## src/rtl/uart_tx_drain.sv

```systemverilog
`default_nettype none
// ============================================================================
// Module      : uart_tx_drain
// Description : Serial transmitter that drains a show-ahead FIFO. Each popped
//               word is sent as one start bit (0), WIDTH data bits LSB first,
//               and STOP_BITS stop bits (1). Every bit lasts CLKS_PER_BIT rclk
//               cycles. When the FIFO still holds data during the last stop
//               cycle, the next word is popped in that cycle, so consecutive
//               frames follow with no idle gap.
// Ports       : rclk       - clock, rising edge
//               rst_i      - asynchronous active-high reset
//               en         - permission to start new frames
//               fifo_dat   - FIFO show-ahead data (valid when !fifo_empty)
//               fifo_empty - FIFO empty flag
//               fifo_ren   - FIFO pop strobe (combinational)
//               tx         - serial line, idle high (registered)
//               busy       - frame in progress (registered)
//               frame_done - one-cycle pulse after the last stop cycle
// Revision    : 1.0 - initial release
// ============================================================================
module uart_tx_drain #(
    parameter int WIDTH        = 8,
    parameter int CLKS_PER_BIT = 16,
    parameter int STOP_BITS    = 1
) (
    input  logic             rclk,
    input  logic             rst_i,
    input  logic             en,
    input  logic [WIDTH-1:0] fifo_dat,
    input  logic             fifo_empty,
    output logic             fifo_ren,
    output logic             tx,
    output logic             busy,
    output logic             frame_done
);

    localparam int C_BAUD_W = (CLKS_PER_BIT > 1) ? $clog2(CLKS_PER_BIT) : 1;
    localparam int C_BIT_W  = (WIDTH > 0) ? $clog2(WIDTH + 1) : 1;

    localparam logic [C_BAUD_W-1:0] C_BAUD_MAX  = C_BAUD_W'(CLKS_PER_BIT - 1);
    localparam logic [C_BIT_W-1:0]  C_DATA_LAST = C_BIT_W'(WIDTH - 1);
    localparam logic [C_BIT_W-1:0]  C_STOP_LAST = C_BIT_W'(STOP_BITS - 1);

    typedef enum logic [1:0] {
        S_IDLE  = 2'd0,
        S_START = 2'd1,
        S_DATA  = 2'd2,
        S_STOP  = 2'd3
    } state_t;

    state_t              r_state;
    logic [C_BAUD_W-1:0] r_baud;
    logic [C_BIT_W-1:0]  r_bitcnt;
    logic [WIDTH-1:0]    r_shift;
    logic                r_tx;
    logic                r_busy;
    logic                r_done;

    state_t              w_state_nxt;
    logic [C_BAUD_W-1:0] w_baud_nxt;
    logic [C_BIT_W-1:0]  w_bitcnt_nxt;
    logic [WIDTH-1:0]    w_shift_nxt;
    logic                w_tx_nxt;
    logic                w_busy_nxt;
    logic                w_done_nxt;

    logic                w_last_baud;
    logic                w_last_stop;
    logic                w_pop_opp;

    // The baud counter counts down from CLKS_PER_BIT-1; zero marks the last
    // cycle of the current bit. In STOP the bit counter counts stop bits.
    assign w_last_baud = (r_baud == '0);
    assign w_last_stop = (r_state == S_STOP) && w_last_baud && (r_bitcnt == C_STOP_LAST);
    assign w_pop_opp   = (r_state == S_IDLE) || w_last_stop;

    // Reset gates the strobe so no word is popped while the block is held.
    assign fifo_ren = w_pop_opp & en & ~fifo_empty & ~rst_i;

    assign tx         = r_tx;
    assign busy       = r_busy;
    assign frame_done = r_done;

    always_comb begin
        w_state_nxt  = r_state;
        w_baud_nxt   = r_baud;
        w_bitcnt_nxt = r_bitcnt;
        w_shift_nxt  = r_shift;
        w_tx_nxt     = r_tx;
        w_busy_nxt   = r_busy;
        w_done_nxt   = w_last_stop;

        if (fifo_ren) begin
            // A pop always starts a frame, from IDLE or from the last stop cycle.
            w_state_nxt  = S_START;
            w_baud_nxt   = C_BAUD_MAX;
            w_bitcnt_nxt = '0;
            w_shift_nxt  = fifo_dat;
            w_tx_nxt     = 1'b0;
            w_busy_nxt   = 1'b1;
        end else begin
            case (r_state)
                S_IDLE: begin
                    w_tx_nxt     = 1'b1;
                    w_busy_nxt   = 1'b0;
                    w_baud_nxt   = '0;
                    w_bitcnt_nxt = '0;
                end
                S_START: begin
                    if (w_last_baud) begin
                        w_state_nxt  = S_DATA;
                        w_tx_nxt     = r_shift[0];
                        w_shift_nxt  = r_shift >> 1;
                        w_baud_nxt   = C_BAUD_MAX;
                        w_bitcnt_nxt = '0;
                    end else begin
                        w_baud_nxt = r_baud - 1'b1;
                    end
                end
                S_DATA: begin
                    if (w_last_baud) begin
                        w_baud_nxt = C_BAUD_MAX;
                        if (r_bitcnt == C_DATA_LAST) begin
                            w_state_nxt  = S_STOP;
                            w_tx_nxt     = 1'b1;
                            w_bitcnt_nxt = '0;
                        end else begin
                            w_tx_nxt     = r_shift[0];
                            w_shift_nxt  = r_shift >> 1;
                            w_bitcnt_nxt = r_bitcnt + 1'b1;
                        end
                    end else begin
                        w_baud_nxt = r_baud - 1'b1;
                    end
                end
                S_STOP: begin
                    if (w_last_baud) begin
                        if (r_bitcnt == C_STOP_LAST) begin
                            w_state_nxt  = S_IDLE;
                            w_tx_nxt     = 1'b1;
                            w_busy_nxt   = 1'b0;
                            w_baud_nxt   = '0;
                            w_bitcnt_nxt = '0;
                        end else begin
                            w_baud_nxt   = C_BAUD_MAX;
                            w_bitcnt_nxt = r_bitcnt + 1'b1;
                        end
                    end else begin
                        w_baud_nxt = r_baud - 1'b1;
                    end
                end
                default: begin
                    w_state_nxt = S_IDLE;
                end
            endcase
        end
    end

    always_ff @(posedge rclk or posedge rst_i) begin
        if (rst_i) begin
            r_state  <= S_IDLE;
            r_baud   <= '0;
            r_bitcnt <= '0;
            r_shift  <= '0;
            r_tx     <= 1'b1;
            r_busy   <= 1'b0;
            r_done   <= 1'b0;
        end else begin
            r_state  <= w_state_nxt;
            r_baud   <= w_baud_nxt;
            r_bitcnt <= w_bitcnt_nxt;
            r_shift  <= w_shift_nxt;
            r_tx     <= w_tx_nxt;
            r_busy   <= w_busy_nxt;
            r_done   <= w_done_nxt;
        end
    end

endmodule
`default_nettype wire

```

## config.mk

```make
export PLATFORM = asap7
export DESIGN_NAME = uart_tx_drain
export DESIGN_NICKNAME = d
export VERILOG_FILES = /design/src/rtl/uart_tx_drain.sv
export SDC_FILE = /design/constraint.sdc
export NUM_CORES = 1
export LEC_CHECK = 0
export ABC_AREA = 1
export BUFFER_PORTS_ARGS = -buffer_cell BUFx2_ASAP7_75t_R
export CAP_MARGIN = 20
export CORE_MARGIN = 1
export CORE_UTILIZATION = 35
export CORNER = BC
export DETAILED_ROUTE_END_ITERATION = 8
export SYNTH_ARGS = -nofsm -noshare
export SYNTH_HDL_FRONTEND = slang
export SYNTH_SLANG_ARGS = --single-unit
```

## constraint.sdc

```tcl
# times in ps, capacitances in fF
create_clock -name rclk -period 270 [get_ports rclk]
set_input_delay 27 -clock rclk [delete_from_list [all_inputs] [get_ports rclk]]
set_output_delay 27 -clock rclk [all_outputs]
set_load 1 [all_outputs]
```

==> results of run 1 <==
[cells in the mapped netlist]
cell type / instances / area [µm²]
NOR2x1: 7 / 0.612
OAI21x1: 39 / 4.55
OR2x2: 1 / 0.0875
INVx1: 21 / 0.919
NOR2x2: 4 / 0.583
AND2x2: 2 / 0.175
NAND3x1: 1 / 0.160
NAND2x1: 12 / 1.05
AND4x1: 1 / 0.102
BUFx2: 1 / 0.0729
INVx2: 7 / 0.408
AOI21x1: 4 / 0.467
AND3x1: 3 / 0.262
NAND2x2: 2 / 0.292
XOR2x2: 1 / 0.160
XNOR2x2: 1 / 0.160
DFFASRHQNx1: 21 / 7.96
NOR3x1: 1 / 0.160
OA21x2: 2 / 0.204
AO21x1: 11 / 0.962
TIEHIx1: 1 / 0.0437
[through the flow]
stage,power [mW],cells
floorplan,0.653,163
global placement,0.702,233
detailed placement,0.708,233
CTS,0.764,237
global route,0.791,237
finish,0.758,237
[final cells by class]
class | instances | area, µm² | share of cell area
Timing Repair Buffer | 17 | 1.27 | 0.0544
Tie cell | 21 | 0.919 | 0.0394
Multi-Input combinational cell | 92 | 9.99 | 0.428
Sequential cell | 21 | 7.96 | 0.341
Tap cell | 54 | 1.57 | 0.0675
Inverter | 28 | 1.33 | 0.0569
Clock buffer | 4 | 0.292 | 0.0125
[worst max-delay path, delay by kind of cell, from the launching register on]
family | cells | cell delay [ps]
AOI/OAI and AO/OA | 1 | 16
and+or+nand+nor | 2 | 58
DFF | 1 | 64
buffers and inverters | 2 | 31
[cell families after synthesis]
logic type	after synthesis	synth area share
xor gates and xnor gates	2	0.0165
buffers and inverters	29	0.0722
DFF	21	0.411
and+or+nand+nor	34	0.180
other	1	0.00226
AOI/OAI and AO/OA	56	0.319
[flip-flops by register name, indices dropped and copies added, names as in the netlist]
signal and cells:
r_baud 4, r_state 2, frame_done 1, busy 1, r_shift 8, tx 1, r_bitcnt 4
[worst paths after layout]
check                                     endpoint  slack (ps)  cells after the start                   start
max reg2reg                 r_shift[7]$_DFFE_PP0P_          48                      7  r_state[1]$_DFFE_PP0P_
max                                       fifo_ren          37                      5  r_state[1]$_DFFE_PP0P_
min reg2reg                 r_shift[7]$_DFFE_PP0P_          40                      1  r_shift[7]$_DFFE_PP0P_
min                         r_shift[2]$_DFFE_PP0P_           3                      3             fifo_dat[2]
max in group asynchronous           tx$_DFFE_PP1P_         229                      3                   rst_i
min in group asynchronous  r_bitcnt[0]$_DFFE_PP0P_           9                      3                   rst_i
[power groups by stage]
stage	Clock, mW	Sequential (mW)	Combinational (mW)
2_1_floorplan	0	0.222	0.431
3_3_place_gp	0	0.225	0.477
3_5_place_dp	0	0.227	0.482
4_1_cts	0.0581	0.223	0.483
5_1_grt	0.0618	0.226	0.504
6_report	0.0576	0.222	0.478
[metal layers]
layer,up-vias,share of wire,track usage
M1,520,-,-
M2,742,0.39,0.108
M3,37,0.51,0.102
M4,12,0.057,0.0157
M5,0,0.036,0.0179
M6,0,0,0
M7,-,0,0
[cell usage in the layout (no fill, tap or decap), drive strengths merged]
cell type / instances
OAI21: 39
INV: 28
DFFASRHQN: 21
TIEHI: 21
BUF: 21
NAND2: 14
AO21: 11
NOR2: 11
AOI21: 4
AND3: 3
AND2: 2
OA21: 2
NAND3: 1
NOR3: 1
OR2: 1
AND4: 1
XOR2: 1
XNOR2: 1
==> impl_metrics.json, run 1 <==
{
  "outcome": "finished, final reports clean",
  "cts-root-buf": "BUFx2",
  "ios": 16,
  "cts_tree": "built",
  "end_kind": "output pin",
  "postLayoutCoreUtil": 0.433,
  "setup_ws_ps": 37.3,
  "cts_hold_repair.buffers": 0,
  "setup_viol": 0,
  "dr.pass1.iters": 3,
  "grt_overflow_total": 0,
  "wl_per_cell_um": 1.42,
  "syn_to_final_growth_pct": 20.3,
  "clock_latency_ps": 36,
  "power_leakage_nw": 10.1,
  "p_sw_uw": 395,
  "syn_area_um2": 19.4,
  "drive_gt1_frac": 0.224,
  "worstPathRequired_ps": 243,
  "final_area_um2": 23.3,
  "place_worst_setup_slack_ps": 50.1,
  "cts_num_sinks": 21,
  "fill_cells": 292,
  "fp.coreArea_um2": 53.9,
  "pwr-share-clk": 0.076,
  "arrival_ps": 206,
  "crit_type": "register to output pin",
  "min_period_ps": 233,
  "rsz0062_at_grt": "no",
  "fmax_ghz": 4.30,
  "path_clk_slew_ps": 29,
  "sw_frac_of_total": 0.522,
  "ys_ff_latch": 21,
  "maxCapViolations": 0,
  "critPathMaxStageDelay_ps": 64,
  "clk_path_buf_depth": 2,
  "p_int_uw": 362,
  "rows": 27,
  "cts_resized": 0,
  "h-tree-depth": 1,
  "wl_m2_um": 131,
  "finalCritPeriodShare": 0.862,
  "synth_cells": 143,
  "start_kind": "register",
  "p_comb_frac": 0.631,
  "drv_slew": 0,
  "place_area_um2": 23.0,
  "hold_class": "primary input to register",
  "portBuffers": 15,
  "antennaDiodeCount": 0,
  "die_area_um2": 89.2,
  "vias_per_cell": 5.53,
  "die_x_um": 9.44,
  "m4_length_um": 19,
  "hold_violations": 0,
  "p_per_area_nw_per_um2": 32500,
  "grt_max_degree": 22,
  "initial_utilization": 0.360,
  "grt_first_pass_wirelength_um": 562,
  "fin_skew_ps": 3.66,
  "maxSlewHeadroom": 0.773,
  "num_vias": 1311,
  "holdWs_ps": 2.50,
  "yosysWarnings": 1,
  "place.detailed.hpwl_um": 271,
  "grt_usage": 0.0498,
  "worst_pin_slew_ps": 72.5,
  "drt_drc_violations_left": 0,
  "ys_types": 21,
  "cp_slowest_cell": "DFFASRHQNx1",
  "syn_area_per_cell_um2": 0.136,
  "cp_cell_sequence": "NAND2x1, INVx2, AOI21x1, NOR2x2, BUFx2",
  "peakVddDrop_mv": 5.40,
  "tns_ps": 0,
  "power_frac_seq": 0.293,
  "critPathMaxFanout": 10,
  "cts_buffers": 3,
  "drt_wl_total_um": 336,
  "die_y_um": 9.44,
  "layout.nets": 196,
  "m3_length_um": 172,
  "grt_pass1_vias": 1310,
  "cts_setup_buffers": 0,
  "gp_congestion": 0.531,
  "yosysSeqAreaShare": 0.411,
  "drt_iter0_markers": 13,
  "ant_nets": 0
}
No activity file was read; power rests on OpenSTA's default activity.
==> run 2: changes to the inputs <==
- CELL_PAD_IN_SITES_DETAIL_PLACEMENT: not set -> 0
- CELL_PAD_IN_SITES_GLOBAL_PLACEMENT: not set -> 1
- CORE_MARGIN: 1 -> not set
- PLACE_DENSITY_LB_ADDON: not set -> 0.1
- SETUP_SLACK_MARGIN: not set -> 10.0
==> impl_metrics.json, run 2 (synthesized netlist as in run 1, its figures left out) <==
{
  "outcome": "finished, final reports clean",
  "ios": 16,
  "h-tree-depth": 1,
  "gp_congestion": 0.543,
  "cp_cell_sequence": "NAND2x1, INVx2, AOI21x1, NOR2x2, BUFx2",
  "drt_iter0_markers": 5,
  "cts_num_sinks": 21,
  "maxCapViolations": 0,
  "die_y_um": 9.44,
  "p_per_area_nw_per_um2": 33300,
  "place.detailed.hpwl_um": 274,
  "worstPathRequired_ps": 243,
  "path_clk_slew_ps": 29,
  "hold_violations": 0,
  "num_vias": 1323,
  "largest_reg_flops": 8,
  "worst_pin_slew_ps": 72.6,
  "fmax_ghz": 4.31,
  "largest_register": "r_shift",
  "cp-endpoint": "fifo_ren",
  "initial_utilization": 0.360,
  "clock_latency_ps": 36,
  "antennaDiodeCount": 0,
  "cp_top_family": "flip-flops",
  "critPathMaxStageDelay_ps": 64,
  "portBuffers": 15,
  "cp_slowest_cell": "DFFASRHQNx1",
  "cts_hold_repair.buffers": 0,
  "cts_resized": 0,
  "fin_skew_ps": 3.24,
  "cts_buffers": 3,
  "grt_usage": 0.0533,
  "die_area_um2": 89.2,
  "power_leakage_nw": 10.2,
  "fp.coreArea_um2": 53.9,
  "wl_per_cell_um": 1.48,
  "rr_endpoint": "r_shift[0]$_DFFE_PP0P_",
  "cp.depth": 5,
  "end_kind": "output pin",
  "grt_first_pass_wirelength_um": 602,
  "dr.pass1.iters": 2,
  "cts-root-buf": "BUFx2",
  "rr_startpoint": "r_baud[0]$_DFF_PP0_",
  "grt_max_degree": 22,
  "drt_drc_violations_left": 0,
  "final_common_cell": "OAI21x1",
  "peakVddDrop_mv": 5.28,
  "layout.nets": 196,
  "grt_overflow_total": 0,
  "clk_path_buf_depth": 2,
  "die_x_um": 9.44,
  "syn_to_final_growth_pct": 21.1,
  "tns_ps": 0,
  "drv_slew": 0,
  "start_kind": "register",
  "setup_viol": 0,
  "final_cell_mix": "OAI21x1, INVx1, DFFASRHQNx1, TIEHIx1, BUFx2",
  "crit_buf_inv": 2,
  "drive_gt1_frac": 0.224,
  "cts_setup_buffers": 0,
  "cts_tree": "built",
  "maxSlewHeadroom": 0.773,
  "r2r_slack_ps": 47,
  "p_total_uw": 782,
  "min_period_ps": 232,
  "rr_worst_depth": 8,
  "cp-startpoint": "r_state[1]$_DFFE_PP0P_",
  "ant_nets": 0,
  "hold_class": "primary input to register",
  "arrival_ps": 205,
  "crit_type": "register to output pin",
  "place_worst_setup_slack_ps": 50.1,
  "vias_per_cell": 5.58,
  "drt_wl_total_um": 351,
  "finalCritPeriodShare": 0.860,
  "rsz0062_at_grt": "no",
  "setup_ws_ps": 37.7,
  "grt_pass1_vias": 1327,
  "rows": 27,
  "top_regs": "r_shift x8, r_baud x4, r_bitcnt x4",
  "critPathMaxFanout": 10
}
run 2: cell count changes in the layout (fill, tap and decap cells not counted):
cell | previous run | this run
BUFx2 | 19 | 18
BUFx12 | 0 | 1
run 2: final cells by class:
class | count | area [µm²]
Multi-Input combinational cell | 92 | 9.99
Tie cell | 21 | 0.919
Sequential cell | 21 | 7.96
Timing Repair Buffer | 17 | 1.27
Inverter | 28 | 1.33
Tap cell | 54 | 1.57
Fill cell | 318 | 30.4
Clock buffer | 4 | 0.452
run 2: worst register-to-register path, delay by kind of cell (launching register included):
kind | cells | stage delay [ps]
simple gates | 5 | 92
flops | 1 | 58
compound gates | 2 | 47
buf+inv | 1 | 13
run 2: power breakdown:
group	internal (mW)	switching [mW]	total, mW
Clock	0.0403	0.0389	0.0792
Combinational	0.171	0.310	0.480
Sequential	0.172	0.0506	0.223
Total	0.383	0.399	0.782
run 2: layer usage:
layer	track usage	up-vias	wire [µm]
M1	-	520	-
M2	0.115	751	143
M3	0.108	41	176
M4	0.0190	11	21
M5	0.0169	0	9
M6	0	0	0
M7	0	-	0
run 2: worst min-delay path by stage:
stage	from	end	slack, ps	cells past startpoint
2_1_floorplan	rst_i	busy$_DFFE_PP0P_	26	1
3_3_place_gp	r_shift[7]$_DFFE_PP0P_	r_shift[7]$_DFFE_PP0P_	40	1
3_5_place_dp	r_shift[7]$_DFFE_PP0P_	r_shift[7]$_DFFE_PP0P_	40	1
4_1_cts	fifo_dat[7]	r_shift[7]$_DFFE_PP0P_	1	3
5_1_grt	fifo_dat[7]	r_shift[7]$_DFFE_PP0P_	1	3
6_report	fifo_dat[4]	r_shift[4]$_DFFE_PP0P_	2	3
run 2: through the flow:
step | hold WS [ps] | cell area, µm² | util | std cells
finish | 2.12 | 23.5 | 0.436 | 237
global route | 0.992 | 23.5 | 0.436 | 237
CTS | 1.44 | 23.5 | 0.436 | 237
detailed placement | 40.2 | 23.0 | 0.427 | 233
global placement | 39.7 | 23.0 | 0.427 | 233
floorplan | 26.4 | 20.3 | - | 163
==> run 3: changes to the inputs <==
- HOLD_SLACK_MARGIN: not set -> 10.0
==> impl_metrics.json, run 3 (synthesized netlist as in run 1, its figures left out) <==
{
  "final_cell_mix": "OAI21x1, BUFx2, INVx1, DFFASRHQNx1, TIEHIx1",
  "drt_wl_total_um": 351,
  "rows": 27,
  "die_y_um": 9.44,
  "tns_ps": 0,
  "clk_path_buf_depth": 2,
  "fill_cells": 313,
  "cts_num_sinks": 21,
  "largest_register": "r_shift",
  "end_kind": "output pin",
  "cts_setup_buffers": 0,
  "arrival_ps": 205,
  "rsz0062_at_grt": "no",
  "start_kind": "register",
  "m3_length_um": 183,
  "p_sw_uw": 400,
  "top_regs": "r_shift x8, r_baud x4, r_bitcnt x4",
  "critPathMaxStageDelay_ps": 64,
  "worst_pin_slew_ps": 72.7,
  "place_worst_setup_slack_ps": 50.1,
  "drt_iter0_markers": 11,
  "wl_m2_um": 140,
  "hold_violations": 0,
  "final_common_cell": "OAI21x1",
  "cts-root-buf": "BUFx2",
  "cts_tree": "built",
  "cts_buffers": 3,
  "crit_buf_inv": 2,
  "syn_to_final_growth_pct": 24.1,
  "place.detailed.hpwl_um": 274,
  "cp_slowest_cell": "DFFASRHQNx1",
  "die_area_um2": 89.2,
  "m4_length_um": 20,
  "peakVddDrop_mv": 5.28,
  "pwr-share-clk": 0.101,
  "power_frac_seq": 0.284,
  "path_clk_slew_ps": 28,
  "wl_per_cell_um": 1.43,
  "p_per_area_nw_per_um2": 32600,
  "initial_utilization": 0.360,
  "critPathMaxFanout": 10,
  "hold_class": "primary input to async pin",
  "power_leakage_nw": 10.6,
  "sw_frac_of_total": 0.510,
  "drv_slew": 0,
  "grt_pass1_vias": 1360,
  "setup_ws_ps": 37.7,
  "maxCapViolations": 0,
  "portBuffers": 15,
  "setup_viol": 0,
  "layout.nets": 204,
  "grt_usage": 0.0536,
  "crit_type": "register to output pin",
  "multi_input_area_um2": 9.99,
  "ant_nets": 0,
  "die_x_um": 9.44,
  "fmax_ghz": 4.30,
  "gp_congestion": 0.543,
  "p_comb_frac": 0.615,
  "h-tree-depth": 1,
  "clock_latency_ps": 36,
  "vias_per_cell": 5.47,
  "p_int_uw": 385,
  "largest_reg_flops": 8,
  "fin_skew_ps": 3.23,
  "cp_cell_sequence": "NAND2x1, INVx2, AOI21x1, NOR2x2, BUFx2",
  "grt_overflow_total": 0,
  "finalCritPeriodShare": 0.861,
  "drt_drc_violations_left": 0,
  "fp.coreArea_um2": 53.9,
  "min_period_ps": 232,
  "dr.pass1.iters": 2,
  "maxSlewHeadroom": 0.773,
  "cp_top_family": "flip-flops",
  "seq_area_um2": 7.96,
  "drive_gt1_frac": 0.257,
  "grt_first_pass_wirelength_um": 608,
  "antennaDiodeCount": 0,
  "worstPathRequired_ps": 243,
  "outcome": "finished, final reports clean",
  "ios": 16,
  "grt_max_degree": 22,
  "num_vias": 1339
}
[run 3: cell types whose count changed in the layout (fill, tap and decap cells not counted)]
cell   delta
BUFx2     +8
[run 3: per-stage QoR]
| stage | hold WS, ps | area, µm² | util | cells | power, mW |
|---|---|---|---|---|---|
| floorplan | 26.4 | 20.3 | - | 163 | 0.653 |
| global placement | 39.7 | 23.0 | 0.427 | 233 | 0.708 |
| detailed placement | 40.2 | 23.0 | 0.427 | 233 | 0.709 |
| CTS | 10.5 | 24.1 | 0.446 | 245 | 0.791 |
| global route | 11.0 | 24.1 | 0.446 | 245 | 0.819 |
| finish | 10.0 | 24.1 | 0.446 | 245 | 0.784 |
[run 3: routing by layer]
layer / global-route usage / part of all wire / up-vias
M7: 0 / 0 / -
M6: 0 / 0 / 0
M5: 0.0150 / 0.020 / 0
M4: 0.0185 / 0.057 / 11
M3: 0.111 / 0.52 / 39
M2: 0.116 / 0.40 / 753
M1: - / - / 536
[run 3: layout make-up]
class                      instances  share of cell area
tie                               21              0.0382
multi-input combinational         92               0.415
tap                               54              0.0654
timing repair buffer              25              0.0769
inverter                          28              0.0551
sequential                        21               0.331
clock buffer                       4              0.0188
[run 3: power groups by stage]
stage,combinational [mW],clock [mW],sequential (mW)
2_1_floorplan,0.431,0,0.222
3_3_place_gp,0.483,0,0.225
3_5_place_dp,0.483,0,0.226
4_1_cts,0.487,0.0809,0.223
5_1_grt,0.510,0.0835,0.226
6_report,0.483,0.0793,0.223
[run 3: worst min-delay path, delay by kind of cell]
family	cells	cell delay (ps)
buffers and inverters	3	44
[run 3: what timing repair did]
item,in CTS,in global routing
endpoints found under the hold margin,8,0
hold buffers,8,0
gates resized for setup,0,0
[run 3: final timing paths]
kind	start	end	slack [ps]	cells after the start
max	r_state[1]$_DFFE_PP0P_	fifo_ren	38	5
min	rst_i	r_bitcnt[0]$_DFFE_PP0P_	10	3
max reg2reg	r_baud[0]$_DFF_PP0_	r_shift[0]$_DFFE_PP0P_	47	8
min reg2reg	r_shift[7]$_DFFE_PP0P_	r_shift[7]$_DFFE_PP0P_	41	1
max in group asynchronous	rst_i	tx$_DFFE_PP1P_	228	3
min in group rclk	fifo_dat[4]	r_shift[4]$_DFFE_PP0P_	14	4
